<file path="src/rtl/cle_tag_lookup_pkg.sv">
// Shared geometry constants and helpers for the cle tag-lookup stage.
// Widths follow the miss-status FIFO interface this stage feeds.
package cle_tag_lookup_pkg;

  localparam int LINE_ADDR_W    = 27;
  localparam int SCB_ID_W       = 2;
  localparam int WARP_ID_W      = 3;
  localparam int LAT_W          = 5;
  localparam int PERF_W         = 16;
  localparam int OUTST_W        = 4;

  localparam int SETS_DEF       = 64;
  localparam int MSHR_DEPTH_DEF = 8;
  localparam logic [LAT_W-1:0] MISS_LAT_DEF = 5'd20;

  // Perf counters stick at all-ones instead of wrapping.
  function automatic logic [PERF_W-1:0] sat_inc(input logic [PERF_W-1:0] v);
    return (v == '1) ? v : v + 1'b1;
  endfunction

endpackage

</file>
<file path="src/rtl/cle_tag_lookup_if.sv">
// Request, lookup-result and miss-return signals between the load pipe,
// this lookup stage and the miss-status FIFO.
interface cle_tag_lookup_if;
  import cle_tag_lookup_pkg::*;

  logic                   req_valid;
  logic                   req_ready;
  logic [LINE_ADDR_W-1:0] req_addr;
  logic [SCB_ID_W-1:0]    req_scbID;
  logic [WARP_ID_W-1:0]   req_warpID;

  logic                   cle_hit_missbar;
  logic [LINE_ADDR_W-1:0] cle_addr;
  logic [LAT_W-1:0]       cle_latency;
  logic [SCB_ID_W-1:0]    scbID;
  logic [WARP_ID_W-1:0]   warpID;
  logic                   addr_valid;

  logic                   neg_feedback_valid;
  logic [LINE_ADDR_W-1:0] neg_feedback_addr;

  modport master (
    output req_valid, req_addr, req_scbID, req_warpID,
    output neg_feedback_valid, neg_feedback_addr,
    input  req_ready, cle_hit_missbar, cle_addr, cle_latency, scbID, warpID, addr_valid
  );

  modport slave (
    input  req_valid, req_addr, req_scbID, req_warpID,
    input  neg_feedback_valid, neg_feedback_addr,
    output req_ready, cle_hit_missbar, cle_addr, cle_latency, scbID, warpID, addr_valid
  );

endinterface

</file>
<file path="src/rtl/cle_tag_array.sv">
// Direct-mapped valid+tag store: combinational read, synchronous write,
// synchronous clear of all valid bits.
module cle_tag_array
  import cle_tag_lookup_pkg::*;
#(
  parameter  int SETS    = SETS_DEF,
  localparam int INDEX_W = $clog2(SETS),
  localparam int TAG_W   = LINE_ADDR_W - INDEX_W
) (
  input  logic               clk,
  input  logic               rst,
  input  logic [INDEX_W-1:0] rd_index,
  output logic               rd_valid,
  output logic [TAG_W-1:0]   rd_tag,
  input  logic               wr_en,
  input  logic [INDEX_W-1:0] wr_index,
  input  logic [TAG_W-1:0]   wr_tag
);

  logic [SETS-1:0]  valid_q;
  logic [TAG_W-1:0] tag_q [SETS];

  always_ff @(posedge clk) begin
    if (rst) begin
      valid_q <= '0;
    end else if (wr_en) begin
      valid_q[wr_index] <= 1'b1;
    end
  end

  // Tags need no reset; a cleared valid bit masks them.
  always_ff @(posedge clk) begin
    if (wr_en) begin
      tag_q[wr_index] <= wr_tag;
    end
  end

  assign rd_valid = valid_q[rd_index];
  assign rd_tag   = tag_q[rd_index];

endmodule

</file>
<file path="src/rtl/cle_tag_lookup.sv">
// Direct-mapped tag lookup ahead of the miss-status FIFO: resolves hit/miss,
// fills on miss return and throttles requests so the FIFO cannot overflow.
module cle_tag_lookup
  import cle_tag_lookup_pkg::*;
#(
  parameter int               SETS       = SETS_DEF,
  parameter int               MSHR_DEPTH = MSHR_DEPTH_DEF,
  parameter logic [LAT_W-1:0] MISS_LAT   = MISS_LAT_DEF
) (
  input  logic                clk,
  input  logic                rst,
  cle_tag_lookup_if.slave     bus,
  output logic [PERF_W-1:0]   hit_count,
  output logic [PERF_W-1:0]   miss_count
);

  localparam int INDEX_W = $clog2(SETS);
  localparam int TAG_W   = LINE_ADDR_W - INDEX_W;

  logic [INDEX_W-1:0] req_index;
  logic [TAG_W-1:0]   req_tag;
  logic [INDEX_W-1:0] fb_index;
  logic [TAG_W-1:0]   fb_tag;
  logic               rd_valid;
  logic [TAG_W-1:0]   rd_tag;
  logic               hit;
  logic               accept;
  logic               miss_acc;
  logic [OUTST_W-1:0] outstanding_q;
  logic [OUTST_W-1:0] outstanding_d;

  assign req_index = bus.req_addr[INDEX_W-1:0];
  assign req_tag   = bus.req_addr[LINE_ADDR_W-1:INDEX_W];
  assign fb_index  = bus.neg_feedback_addr[INDEX_W-1:0];
  assign fb_tag    = bus.neg_feedback_addr[LINE_ADDR_W-1:INDEX_W];

  cle_tag_array #(.SETS(SETS)) u_tag_array (
    .clk      (clk),
    .rst      (rst),
    .rd_index (req_index),
    .rd_valid (rd_valid),
    .rd_tag   (rd_tag),
    .wr_en    (bus.neg_feedback_valid),
    .wr_index (fb_index),
    .wr_tag   (fb_tag)
  );

  // Read port sees pre-edge contents, so a same-edge fill cannot turn a miss into a hit.
  assign hit           = rd_valid && (rd_tag == req_tag);
  assign bus.req_ready = (outstanding_q != OUTST_W'(MSHR_DEPTH));
  assign accept        = bus.req_valid && bus.req_ready;
  assign miss_acc      = accept && !hit;

  always_comb begin
    outstanding_d = outstanding_q;
    case ({miss_acc, bus.neg_feedback_valid})
      2'b10:   outstanding_d = outstanding_q + 1'b1;
      2'b01:   if (outstanding_q != '0) outstanding_d = outstanding_q - 1'b1;
      default: outstanding_d = outstanding_q;
    endcase
  end

  always_ff @(posedge clk) begin
    if (rst) begin
      outstanding_q <= '0;
      hit_count     <= '0;
      miss_count    <= '0;
    end else begin
      outstanding_q <= outstanding_d;
      if (accept && hit)  hit_count  <= sat_inc(hit_count);
      if (miss_acc)       miss_count <= sat_inc(miss_count);
    end
  end

  always_ff @(posedge clk) begin
    if (rst) begin
      bus.addr_valid      <= 1'b0;
      bus.cle_hit_missbar <= 1'b0;
      bus.cle_latency     <= '0;
      bus.cle_addr        <= '0;
      bus.scbID           <= '0;
      bus.warpID          <= '0;
    end else begin
      bus.addr_valid <= accept;
      if (accept) begin
        bus.cle_hit_missbar <= hit;
        bus.cle_latency     <= hit ? '0 : MISS_LAT;
        bus.cle_addr        <= bus.req_addr;
        bus.scbID           <= bus.req_scbID;
        bus.warpID          <= bus.req_warpID;
      end
    end
  end

  // A miss return with nothing outstanding means the FIFO and this stage disagree.
  a_fb_underflow: assert property (@(posedge clk) disable iff (rst)
    !(bus.neg_feedback_valid && !miss_acc && (outstanding_q == '0)));

endmodule

</file>
<file path="src/flat_wrapper.sv">
// flat-port wrapper written by rule: the top's interface ports become plain ports
module cle_tag_lookup_flat import cle_tag_lookup_pkg::*;
#(
  parameter int               SETS       = SETS_DEF,
  parameter int               MSHR_DEPTH = MSHR_DEPTH_DEF,
  parameter logic [LAT_W-1:0] MISS_LAT   = MISS_LAT_DEF
)
  (clk, rst, hit_count, miss_count, bus_req_valid, bus_req_addr, bus_req_scbID, bus_req_warpID, bus_neg_feedback_valid, bus_neg_feedback_addr, bus_req_ready, bus_cle_hit_missbar, bus_cle_addr, bus_cle_latency, bus_scbID, bus_warpID, bus_addr_valid);
  cle_tag_lookup_if bus_i ();
  input  logic clk;
  input  logic rst;
  output logic [PERF_W-1:0] hit_count;
  output logic [PERF_W-1:0] miss_count;
  input wire logic [$bits(bus_i.req_valid)-1:0] bus_req_valid;
  input wire logic [$bits(bus_i.req_addr)-1:0] bus_req_addr;
  input wire logic [$bits(bus_i.req_scbID)-1:0] bus_req_scbID;
  input wire logic [$bits(bus_i.req_warpID)-1:0] bus_req_warpID;
  input wire logic [$bits(bus_i.neg_feedback_valid)-1:0] bus_neg_feedback_valid;
  input wire logic [$bits(bus_i.neg_feedback_addr)-1:0] bus_neg_feedback_addr;
  output wire logic [$bits(bus_i.req_ready)-1:0] bus_req_ready;
  output wire logic [$bits(bus_i.cle_hit_missbar)-1:0] bus_cle_hit_missbar;
  output wire logic [$bits(bus_i.cle_addr)-1:0] bus_cle_addr;
  output wire logic [$bits(bus_i.cle_latency)-1:0] bus_cle_latency;
  output wire logic [$bits(bus_i.scbID)-1:0] bus_scbID;
  output wire logic [$bits(bus_i.warpID)-1:0] bus_warpID;
  output wire logic [$bits(bus_i.addr_valid)-1:0] bus_addr_valid;
  assign bus_i.req_valid = bus_req_valid;
  assign bus_i.req_addr = bus_req_addr;
  assign bus_i.req_scbID = bus_req_scbID;
  assign bus_i.req_warpID = bus_req_warpID;
  assign bus_i.neg_feedback_valid = bus_neg_feedback_valid;
  assign bus_i.neg_feedback_addr = bus_neg_feedback_addr;
  assign bus_req_ready = bus_i.req_ready;
  assign bus_cle_hit_missbar = bus_i.cle_hit_missbar;
  assign bus_cle_addr = bus_i.cle_addr;
  assign bus_cle_latency = bus_i.cle_latency;
  assign bus_scbID = bus_i.scbID;
  assign bus_warpID = bus_i.warpID;
  assign bus_addr_valid = bus_i.addr_valid;
  cle_tag_lookup #(.SETS(SETS), .MSHR_DEPTH(MSHR_DEPTH), .MISS_LAT(MISS_LAT)) u_core (.clk(clk), .rst(rst), .bus(bus_i), .hit_count(hit_count), .miss_count(miss_count));
endmodule
</file>
<file path="config.mk">
export PLATFORM = ihp-sg13g2
export DESIGN_NAME = cle_tag_lookup_flat
export DESIGN_NICKNAME = d
export VERILOG_FILES = /design/src/rtl/cle_tag_lookup_pkg.sv /design/src/rtl/cle_tag_lookup_if.sv /design/src/rtl/cle_tag_array.sv /design/src/rtl/cle_tag_lookup.sv /design/src/flat_wrapper.sv
export SDC_FILE = /design/constraint.sdc
export NUM_CORES = 1
export LEC_CHECK = 0
export ABC_CLOCK_PERIOD_IN_PS = 3100
export BUFFER_PORTS_ARGS = -buffer_cell sg13g2_buf_2
export CAP_MARGIN = 20
export CORE_MARGIN = 25
export CORE_UTILIZATION = 40
export DETAILED_ROUTE_END_ITERATION = 16
export PLACE_DENSITY = 0.65
export RECOVER_POWER = 25
export SLEW_MARGIN = 30
export SYNTH_ARGS = -nofsm -noshare
export SYNTH_HDL_FRONTEND = slang
export SYNTH_HIERARCHICAL = 1
export SYNTH_SLANG_ARGS = --single-unit
</file>
<file path="constraint.sdc">
create_clock -name clk -period 3.1 [get_ports clk]
set_clock_uncertainty 0.05 [all_clocks]
set_input_delay 0.465 -clock clk [delete_from_list [all_inputs] [get_ports clk]]
set_output_delay 0.465 -clock clk [all_outputs]
set_load 0.02 [all_outputs]
</file>
==> results of run 1 <==
==> placed cells by master, fill, tap and decap left out, types with 2 or more instances in the layout <==
master / instances
dfrbpq_1: 1479
tiehi: 1479
mux2_1: 1426
buf_1: 576
mux4_1: 399
buf_16: 253
nor2_1: 203
buf_2: 177
nand2_1: 129
buf_8: 84
a21oi_1: 73
buf_4: 56
o21ai_1: 45
nand3_1: 36
nand4_1: 33
nor2b_1: 30
nand2b_1: 29
inv_1: 26
nor3_1: 24
a22oi_1: 20
nand3b_1: 19
xnor2_1: 17
or3_1: 15
and2_1: 10
and4_1: 9
a221oi_1: 8
or2_1: 6
and3_1: 5
or4_1: 4
inv_2: 4
antennanp: 3
tielo: 3
nor2b_2: 3
xor2_1: 2
nor4_2: 2
nor4_1: 2
nor2_2: 2
==> critical path, stage by stage <==
cell and delay (ns):
buf_2 0.18, buf_16 0.15, buf_16 0.08, buf_2 0.19, mux4_1 0.18, mux2_1 0.11, or3_1 0.10, nand4_1 0.46
nand4_1 0.12, buf_2 0.15, nand2b_1 0.09, nand3_1 0.09, nor4_2 0.16, buf_2 0.15, buf_2 0.10, and3_1 0.19
buf_1 0.14, nor3_1 0.08, mux2_1 0.14
==> report_power, final <==
part           total, mW  switching (mW)  internal [mW]
logic               4.01            1.63           2.38
registers           29.7           0.811           28.9
clock network       17.1            5.83           11.3
==> flip-flops by register name, indices dropped and copies added (netlist names) <==
name and cells:
u_core/u_tag_array/tag_q 1344, u_core/bus.cle_hit_missbar 1, u_core/outstanding_q 4, u_core/bus.scbID 2, u_core/miss_count 16, u_core/bus.cle_latency 1
u_core/bus.addr_valid 1, u_core/hit_count 16, u_core/bus.warpID 3, u_core/u_tag_array/valid_q 64, u_core/bus.cle_addr 27
==> worst max path at each step <==
stage                              endpoint  slack, ns  depth (start not counted)
floorplan              u_core/hit_count[14]       0.62                         16
global route        u_core/outstanding_q[3]       0.03                         19
finish                u_core/miss_count[12]       0.03                         19
CTS                   u_core/miss_count[12]       0.04                         19
global placement       u_core/hit_count[12]      -0.67                         18
detailed placement      u_core/hit_count[6]      -0.68                         18
==> cells by family (layout without fill, tap and decap cells) <==
group,Yosys count,count (layout),share of synthesized area
compound gates,147,147,0.0110
xor+xnor,19,19,0.00214
buf+inv,560,1176,0.0699
flops,1479,1479,0.561
mux,1825,1825,0.318
other cells,3,1485,0.000169
simple gates,561,561,0.0376
==> what timing repair did <==
| item | CTS | global route |
|---|---|---|
| hold buffers | 0 | 0 |
| setup buffers | 1 | 0 |
| pin swaps | 1 | 1 |
| gates resized for setup | 0 | 3 |
| endpoints found under the hold margin | 0 | 0 |
| setup endpoints to repair | 36 | 36 |
==> cell type report <==
type	count	area, um2	area share
Inverter	29	165	0.00109
Clock buffer	241	10900	0.0724
Sequential cell	1479	72500	0.480
Antenna cell	3	16.3	0.000108
Clock inverter	1	5.44	0.0000360
Timing Repair Buffer	905	9120	0.0604
Tie cell	1482	10800	0.0712
Multi-Input combinational cell	2552	47600	0.315
==> per-stage QoR <==
stage | std cells | utilization | area [um2] | hold slack [ns] | worst slack [ns]
final | 6692 | 0.473 | 151000 | 0.147 | 0.0317
after global routing | 6689 | 0.473 | 151000 | 0.0362 | 0.0304
after CTS | 6689 | 0.473 | 151000 | 0.0293 | 0.0394
after detailed placement | 6446 | 0.439 | 140000 | 0.234 | -0.679
after global placement | 6446 | 0.439 | 140000 | 0.231 | -0.666
after floorplan | 6073 | - | 140000 | 0.220 | 0.615
==> metal layers <==
metal | vias up | global-route usage | part of all wire
Metal1 | 21100 | - | -
Metal2 | 19300 | 0.199 | 0.51
Metal3 | 492 | 0.154 | 0.48
Metal4 | 7 | 0.000516 | 0.014
Metal5 | - | 0.000203 | 0.00070
==> results.md, run 1 <==
* Status: finished, violations left
* Failing checks: fanout limit
* Pin count of the biggest net entering global routing at 17
* Clk slew on worst S/H paths at 0.02 ns
* Via count at 40900
* Core box area at 0.320 mm2
* Share of cells above drive strength 1 at 0.0869
* Clock Path Buffers at 4
* Reg2Reg Depth at 15
* Final antenna-violating net count at 0
* Post-layout min period at 3.07 ns
* Slew @ Worst Pin at 0.741 ns
* Final TNS setup at 0 ns
* Worst-Skew Late Latency at 0.45 ns
* Cell Area, Synth at 0.129 mm2
* Worst ir drop on vdd at 0.00536 V
* CP Max Fanout at 8
* Worst slew margin at 0.705
* CTS tree: done
* Top-area cell type share of the netlist area at 0.561
* Critical path arrival at 3.34 ns
* Max-fanout violation count at 2
* Final Slew Violations at 0
* Htree depth at 5
* Die area at 0.382 mm2
* NumNets Final at 6746
* RSZ-0062 raised after global routing: false
* Yosys Warn Count at 5
* Fmax at 326 MHz
* R2R Path End: u_core/miss_count[12]
* Antenna violations before repair at 5
* Overflow after GRT at 0
* # DRC at 0
* First-pass GRT wire length at 379000 um
* Clock sinks at 1479
* Hold endpoint: u_core/bus.warpID[2]
* Crit end category: register
* Max cap viols at 0
* Drt first pass iters at 6
* Setup Crit Path Kind: in2reg
* Yosys cell types at 39
* Initial Utilization at 0.404
* CP startpoint kind: input pin
* Final Power at 50.9 mW
* Die Width at 618 um
* Pleak at 11600 nW
* WL Metal3 at 126000 um
* Metal4 Routed Length at 3570 um
* Total CTS buffers at 234
* Via density at 6.11
* Final Setup Violations at 0
* Wire length on Metal2 at 133000 um
* Hold Crit Class: in2reg
* PwrDens at 337 mW/mm2
* Top Ports at 135
* Top-count cell post-synth: dfrbpq_1
* Worst hold start: bus_req_warpID[2]
* Dominant synthesized flop cell: dfrbpq_1
* Cells after synthesis at 4594
* Reg2reg setup slack at 0.41 ns
* Row cnt at 149
* Hold Vio Cnt, Final at 0
* Die extent in y at 618 um
* I/O Buffers at 131
* Routed WL at 263000 um
* Crit path launch: bus_req_addr[0]
* Reg2reg start: u_core/u_tag_array/tag_q[57][9]
* Final period util at 0.990
* Synth top area cells: dfrbpq_1 (56%), mux2_1 (20%), mux4_1 (12%)
* # fillers at 17200
* Hpwl dp at 200000 um
* Top cells by count, synth: dfrbpq_1 (1479), mux2_1 (1426), mux4_1 (399)
* Tap cells at 0
* Routed len/inst at 39.3 um
* Number of global-route vias before repair at 44700
* Yosys top cell by area: dfrbpq_1
* Area growth syn-to-layout at 17.0%
* Overall routing resource usage at 0.0874
* Worst Hold Depth at 3
* Seq cells post-synth at 1479
* Post-synthesis sequential area ratio at 0.561
* Placer congestion estimate at 0.517
* Post-Syn Area per Cell at 28.1 um2
* CP required at 3.37 ns
* Iter 0 DRT Violations at 1759
* Clock root cell: buf_16
No activity file was read; power rests on OpenSTA's default activity.
==> run 2, diff against run 1 <==
- CAP_MARGIN: 20 -> 0
- CORE_UTILIZATION: 40 -> 45
- PLACE_DENSITY: 0.65 -> 0.71
==> results.md, run 2 (synthesized netlist as in run 1, its figures left out) <==
* Clock sinks at 1479 (unchanged)
* Biggest regs: u_core/u_tag_array/tag_q: 1344 flops, u_core/u_tag_array/valid_q: 64 flops, u_core/bus.cle_addr: 27 flops
* Post-cts hold buffer count at 0 (unchanged)
* Clk slew on worst S/H paths at 0.02 ns (about the same)
* Worst slew margin at 0.745 (+0.0402)
* Hpwl dp at 193000 um (-3.5%)
* Htree depth at 5 (unchanged)
* Area of the multi-input gates at 0.0476 mm2 (about the same)
* Status: finished, violations left
* Flip-flop count of the largest register after layout at 1344 (unchanged)
* Top Ports at 135 (unchanged)
* Die Width at 586 um (-5.3%)
* Drt first pass iters at 5 (-1)
* Setup Crit Path Kind: in2reg
* Critical path arrival at 3.27 ns (-0.07 ns)
* First-pass GRT wire length at 371000 um (-2.2%)
* Die area at 0.343 mm2 (-10%)
* CTS tree: done
* Via count at 41100 (+0.41%)
* Via density at 6.15 (+0.71%)
* Die extent in y at 586 um (-5.3%)
* Core box area at 0.285 mm2 (-11%)
* FF+latch area at 0.0725 mm2 (unchanged)
* CP required at 3.36 ns (about the same)
* Final Setup Violations at 0 (unchanged)
* Max cap viols at 0 (unchanged)
* Share of cells above drive strength 1 at 0.0871 (+0.000221)
* Hold Vio Cnt, Final at 0 (unchanged)
* Area growth syn-to-layout at 16.8%
* Clock Path Buffers at 4 (unchanged)
* PwrDens at 337 mW/mm2 (about the same)
* Slowest stage delay, CP at 0.26 ns (-0.20 ns)
* # fillers at 14300 (-17%)
* Routed len/inst at 38.3 um (-2.6%)
* Register name with the most flops: u_core/u_tag_array/tag_q
* I/O Buffers at 131 (unchanged)
* Clock root cell: buf_16
* Placer congestion estimate at 0.509 (-1.5%)
* Overall routing resource usage at 0.0939 (+0.00644)
* Final antenna-violating net count at 0 (unchanged)
* Number of global-route vias before repair at 44600 (-0.18%)
* Pin count of the biggest net entering global routing at 17 (unchanged)
* Antenna violations before repair at 3 (-2)
* Fmax at 332 MHz (+1.9%)
* CP Max Fanout at 8 (unchanged)
* Final Slew Violations at 0 (unchanged)
* Post-CTS setup buffer count at 0 (-1)
* Dpl ws at -0.808 ns (-0.129 ns)
* Commonest cells after routing, fill and taps aside: dfrbpq_1 (1479), tiehi (1479), mux2_1 (1426)
* Critical-path top delay cell: mux4_1
* Slew @ Worst Pin at 0.640 ns (-0.101 ns)
* Initial Utilization at 0.453 (+0.0486)
* Max-fanout violation count at 1 (-1)
* Tap cells at 0 (unchanged)
* Routed WL at 256000 um (-2.9%)
* Hold Crit Class: in2reg
* Reg2reg setup slack at 0.57 ns (+0.16 ns)
* Pleak at 9520 nW (-18%)
* Worst-path cell chain: buf_2 -> buf_8 -> buf_8 -> buf_4 -> buf_4 -> mux4_1 -> mux2_1 -> a22oi_1 -> and3_1 -> o21ai_1 -> xnor2_1 -> nand3_1 -> nor4_2 -> buf_2 -> nand4_1 -> buf_4 -> buf_2 -> or3_1 -> a21oi_1
* Row cnt at 141 (-5.4%)
* Worst ir drop on vdd at 0.00807 V (+50%)
* Final period util at 0.972 (-0.0182)
* Post-layout min period at 3.01 ns (-0.0565 ns)
* NumNets Final at 6729 (-0.25%)
* Overflow after GRT at 0 (unchanged)
* Ant. Diodes at 0 (-3)
* Iter 0 DRT Violations at 1970 (+12%)
* Final WS setup at 0.0882 ns (+0.0565 ns)
* Failing checks: fanout limit
* # DRC at 0 (unchanged)
* CP startpoint kind: input pin
* Total CTS buffers at 234 (unchanged)
* RSZ-0062 raised after global routing: false
* Fin util at 0.529 (+0.0559)
* Worst-Skew Late Latency at 0.44 ns (about the same)
* Crit end category: register
==> run 2: repair_timing <==
action / CTS / global route
pin swaps: 0 / 3
setup endpoints to repair: 37 / 36
gates resized for setup: 1 / 3
==> run 2: power breakdown <==
group          switching, mW  internal, mW
Combinational           1.62          2.36
Clock                   5.82          11.3
Sequential             0.809          28.9
Total                   8.24          42.6
==> run 2: per-layer routing <==
metal   wire, um  GRT usage  part of all wire  up-vias
Metal1         -          -                 -    21000
Metal2    130000      0.215              0.51    19500
Metal3    121000      0.163              0.47      497
Metal4      3710   0.000751             0.015       18
Metal5       774   0.000869            0.0030        -
==> run 2: final timing paths <==
path	start	endpoint	cells past startpoint
worst max-delay path	bus_req_addr[2]	u_core/hit_count[11]	19
worst min-delay path	bus_req_warpID[2]	u_core/bus.warpID[2]	3
worst max register to register	u_core/u_tag_array/tag_q[47][13]	u_core/hit_count[11]	13
worst min register to register	u_core/u_tag_array/valid_q[36]	u_core/u_tag_array/valid_q[36]	2
==> run 2: area by class of cell <==
type / count / share of cell area
clock buffers: 241 / 0.0725
clock inverters: 1 / 0.0000361
inverters: 29 / 0.00110
multi-input cells: 2552 / 0.316
flip-flops and latches: 1479 / 0.481
tie cells: 1482 / 0.0713
repair buffers: 888 / 0.0588
==> run 2: worst max-delay path, delay by kind of cell <==
family                 cells  cell delay, ns
AND/OR/NAND/NOR            5            0.82
multiplexers               2            0.42
AO/OA/AOI/OAI              3            0.35
buffers and inverters      8            1.09
XOR/XNOR                   1            0.11
==> run 2: per-stage QoR <==
step / hold slack [ns] / TNS [ns] / power (mW) / cell area [um2] / std cells
2_1_floorplan: 0.220 / 0 / 32.7 / 140000 / 6073
3_3_place_gp: 0.231 / -6.67 / 33.8 / 140000 / 6429
3_5_place_dp: 0.235 / -27.42 / 33.9 / 140000 / 6430
4_1_cts: 0.0260 / 0 / 50.9 / 151000 / 6672
5_1_grt: 0.0436 / 0 / 52.1 / 151000 / 6672
6_report: 0.154 / 0 / 50.9 / 151000 / 6672
==> run 3, diff against run 2 <==
- CORE_ASPECT_RATIO: default -> 1.4
- CTS_CLUSTER_DIAMETER: default -> 80
==> results.md, run 3 (synthesized netlist as in run 1, its figures left out) <==
* First-pass GRT wire length at 382000 um (+3.0%)
* CP bufs+invs at 8 (unchanged)
* WL Metal3 at 111000 um (-7.9%)
* Slowest stage delay, CP at 0.27 ns (about the same)
* Drt first pass iters at 5 (unchanged)
* NumNets Final at 6765 (+0.53%)
* Slew @ Worst Pin at 0.899 ns (+0.259 ns)
* Setup Crit Path Kind: in2reg
* Htree depth at 5 (unchanged)
* CP Max Fanout at 8 (unchanged)
* Tap cells at 0 (unchanged)
* Fin util at 0.529 (+0.000558)
* Wire length on Metal2 at 146000 um (+12%)
* PwrDens at 337 mW/mm2 (-0.11%)
* Clock root cell: buf_16
* Cell area after layout at 0.151 mm2 (+0.17%)
* Worst-path cell chain: buf_2 -> buf_8 -> buf_8 -> buf_16 -> buf_2 -> mux4_1 -> mux4_1 -> nor2_1 -> buf_2 -> a221oi_1 -> xnor2_1 -> nand2_1 -> nor4_2 -> nand4_1 -> buf_4 -> buf_4 -> or3_1 -> a21oi_1
* Switching power at 8.27 mW (+0.30%)
* Max-fanout violation count at 4 (+3)
* Routed len/inst at 39.7 um (+3.7%)
* Total CTS buffers at 234 (unchanged)
* Final period util at 0.974 (+0.00263)
* Die extent in y at 684 um (+17%)
* Placer congestion estimate at 0.538 (+5.7%)
* Flip-flop count of the largest register after layout at 1344 (unchanged)
* Crit end category: register
* CP required at 3.35 ns (about the same)
* Top Ports at 135 (unchanged)
* Combinational cell fraction of total power at 0.079 (about the same)
* Hpwl dp at 203000 um (+5.2%)
* Biggest regs: u_core/u_tag_array/tag_q: 1344 flops, u_core/u_tag_array/valid_q: 64 flops, u_core/bus.cle_addr: 27 flops
* Final TNS setup at 0 ns (unchanged)
* I/O Buffers at 131 (unchanged)
* Via count at 42200 (+2.7%)
* Critical path arrival at 3.27 ns (about the same)
* Clk slew on worst S/H paths at 0.02 ns (about the same)
* Post-CTS setup buffer count at 0 (unchanged)
* Metal4 Routed Length at 9050 um (+140%)
* Clock Power Share at 0.336 (about the same)
* Most frequent CP cell: buf_2
* Placement Cell Area at 0.140 mm2 (+0.15%)
* Post-cts hold buffer count at 0 (unchanged)
* Clock sinks at 1479 (unchanged)
* Hold Vio Cnt, Final at 0 (unchanged)
* P_int at 42.6 mW (about the same)
* Routed WL at 267000 um (+4.4%)
* Core box area at 0.285 mm2 (about the same)
* Status: finished, violations left
* Pleak at 9520 nW (about the same)
* Row cnt at 167 (+18%)
* CP startpoint kind: input pin
* RSZ-0062 raised after global routing: false
* Post-layout min period at 3.02 ns (+0.00815 ns)
* Worst slew margin at 0.641 (-0.103)
* Final hold slack at 0.158 ns (+0.00359 ns)
* Initial Utilization at 0.452 (about the same)
* Die area at 0.344 mm2 (+0.22%)
* Overall routing resource usage at 0.0983 (+0.00446)
* Final antenna-violating net count at 0 (unchanged)
* Final Slew Violations at 0 (unchanged)
* Register name with the most flops: u_core/u_tag_array/tag_q
* Max cap viols at 0 (unchanged)
* Area growth syn-to-layout at 17.0%
* Failing checks: fanout limit
* Fmax at 331 MHz (-0.27%)
* Pin count of the biggest net entering global routing at 17 (unchanged)
* CTS tree: done
* Reg power frac at 0.585 (about the same)
* Number of global-route vias before repair at 44700 (+0.27%)
* Worst-Skew Late Latency at 0.45 ns (about the same)
* Switch share at 0.162 (+0.000388)
* Top delay family on crit path: buffers and inverters
* Overflow after GRT at 0 (unchanged)
* # DRC at 0 (unchanged)
* Antenna violations before repair at 7 (+4)
* Commonest cells after routing, fill and taps aside: dfrbpq_1 (1479), tiehi (1479), mux2_1 (1426)
* Die Width at 503 um (-14%)
* Post-Layout Cell Count at 6718 (+0.69%)
* Via density at 6.28 (+2.0%)
* Post-CTS sizing at 0 (-1)
* Final Setup Violations at 0 (unchanged)
* Worst ir drop on vdd at 0.0120 V (+49%)
* Post-Place Cells at 6466 (+0.56%)
* Hold Crit Class: in2reg
* Share of cells above drive strength 1 at 0.0823 (-0.00479)
* Clock Path Buffers at 4 (unchanged)
* Iter 0 DRT Violations at 2629 (+33%)
* Critical-path top delay cell: mux4_1
-- run 3: power by group through the flow --
stage	clock network, mW	logic (mW)	registers [mW]
global route	17.8	4.31	29.9
CTS	17.1	4.00	29.8
finish	17.1	4.02	29.8
global placement	0	3.89	29.9
floorplan	0	3.06	29.6
detailed placement	0	3.95	30.0
-- run 3: layout make-up --
type                       count  area [um2]
fill                       14300      134000
sequential                  1479       72500
multi-input combinational   2552       47600
clock buffer                 241       10900
tie                         1482       10800
timing repair buffer         924        9080
inverter                      29         165
antenna                       10        54.4
clock inverter                 1        5.44
-- run 3: path summary, 6_finish.rpt --
path                                    startpoint                       endpoint  slack (ns)  depth (start not counted)
hold / removal                   bus_req_warpID[1]           u_core/bus.warpID[1]        0.16                          3
setup / recovery                   bus_req_addr[2]            u_core/hit_count[7]        0.08                         18
hold reg to reg      u_core/u_tag_array/valid_q[1]  u_core/u_tag_array/valid_q[1]        0.24                          2
setup reg to reg  u_core/u_tag_array/tag_q[47][13]            u_core/hit_count[7]        0.56                         12
-- run 3: through the flow --
step / worst slack (ns) / total power [mW]
CTS: 0.136 / 50.9
finish: 0.0800 / 50.9
global placement: -0.395 / 33.8
floorplan: 0.615 / 32.7
global route: 0.0464 / 52.0
detailed placement: -0.388 / 33.9
-- run 3: worst min-delay path, cell delays in order --
cell and delay (ns):
buf_2 0.06, nand2_1 0.03, a21oi_1 0.05
-- run 3: layer usage --
metal	GRT usage	part of all wire	vias up
Metal2	0.248	0.55	20100
Metal5	0.000217	0.0017	-
Metal1	-	-	21100
Metal4	0.00563	0.034	37
Metal3	0.149	0.42	900
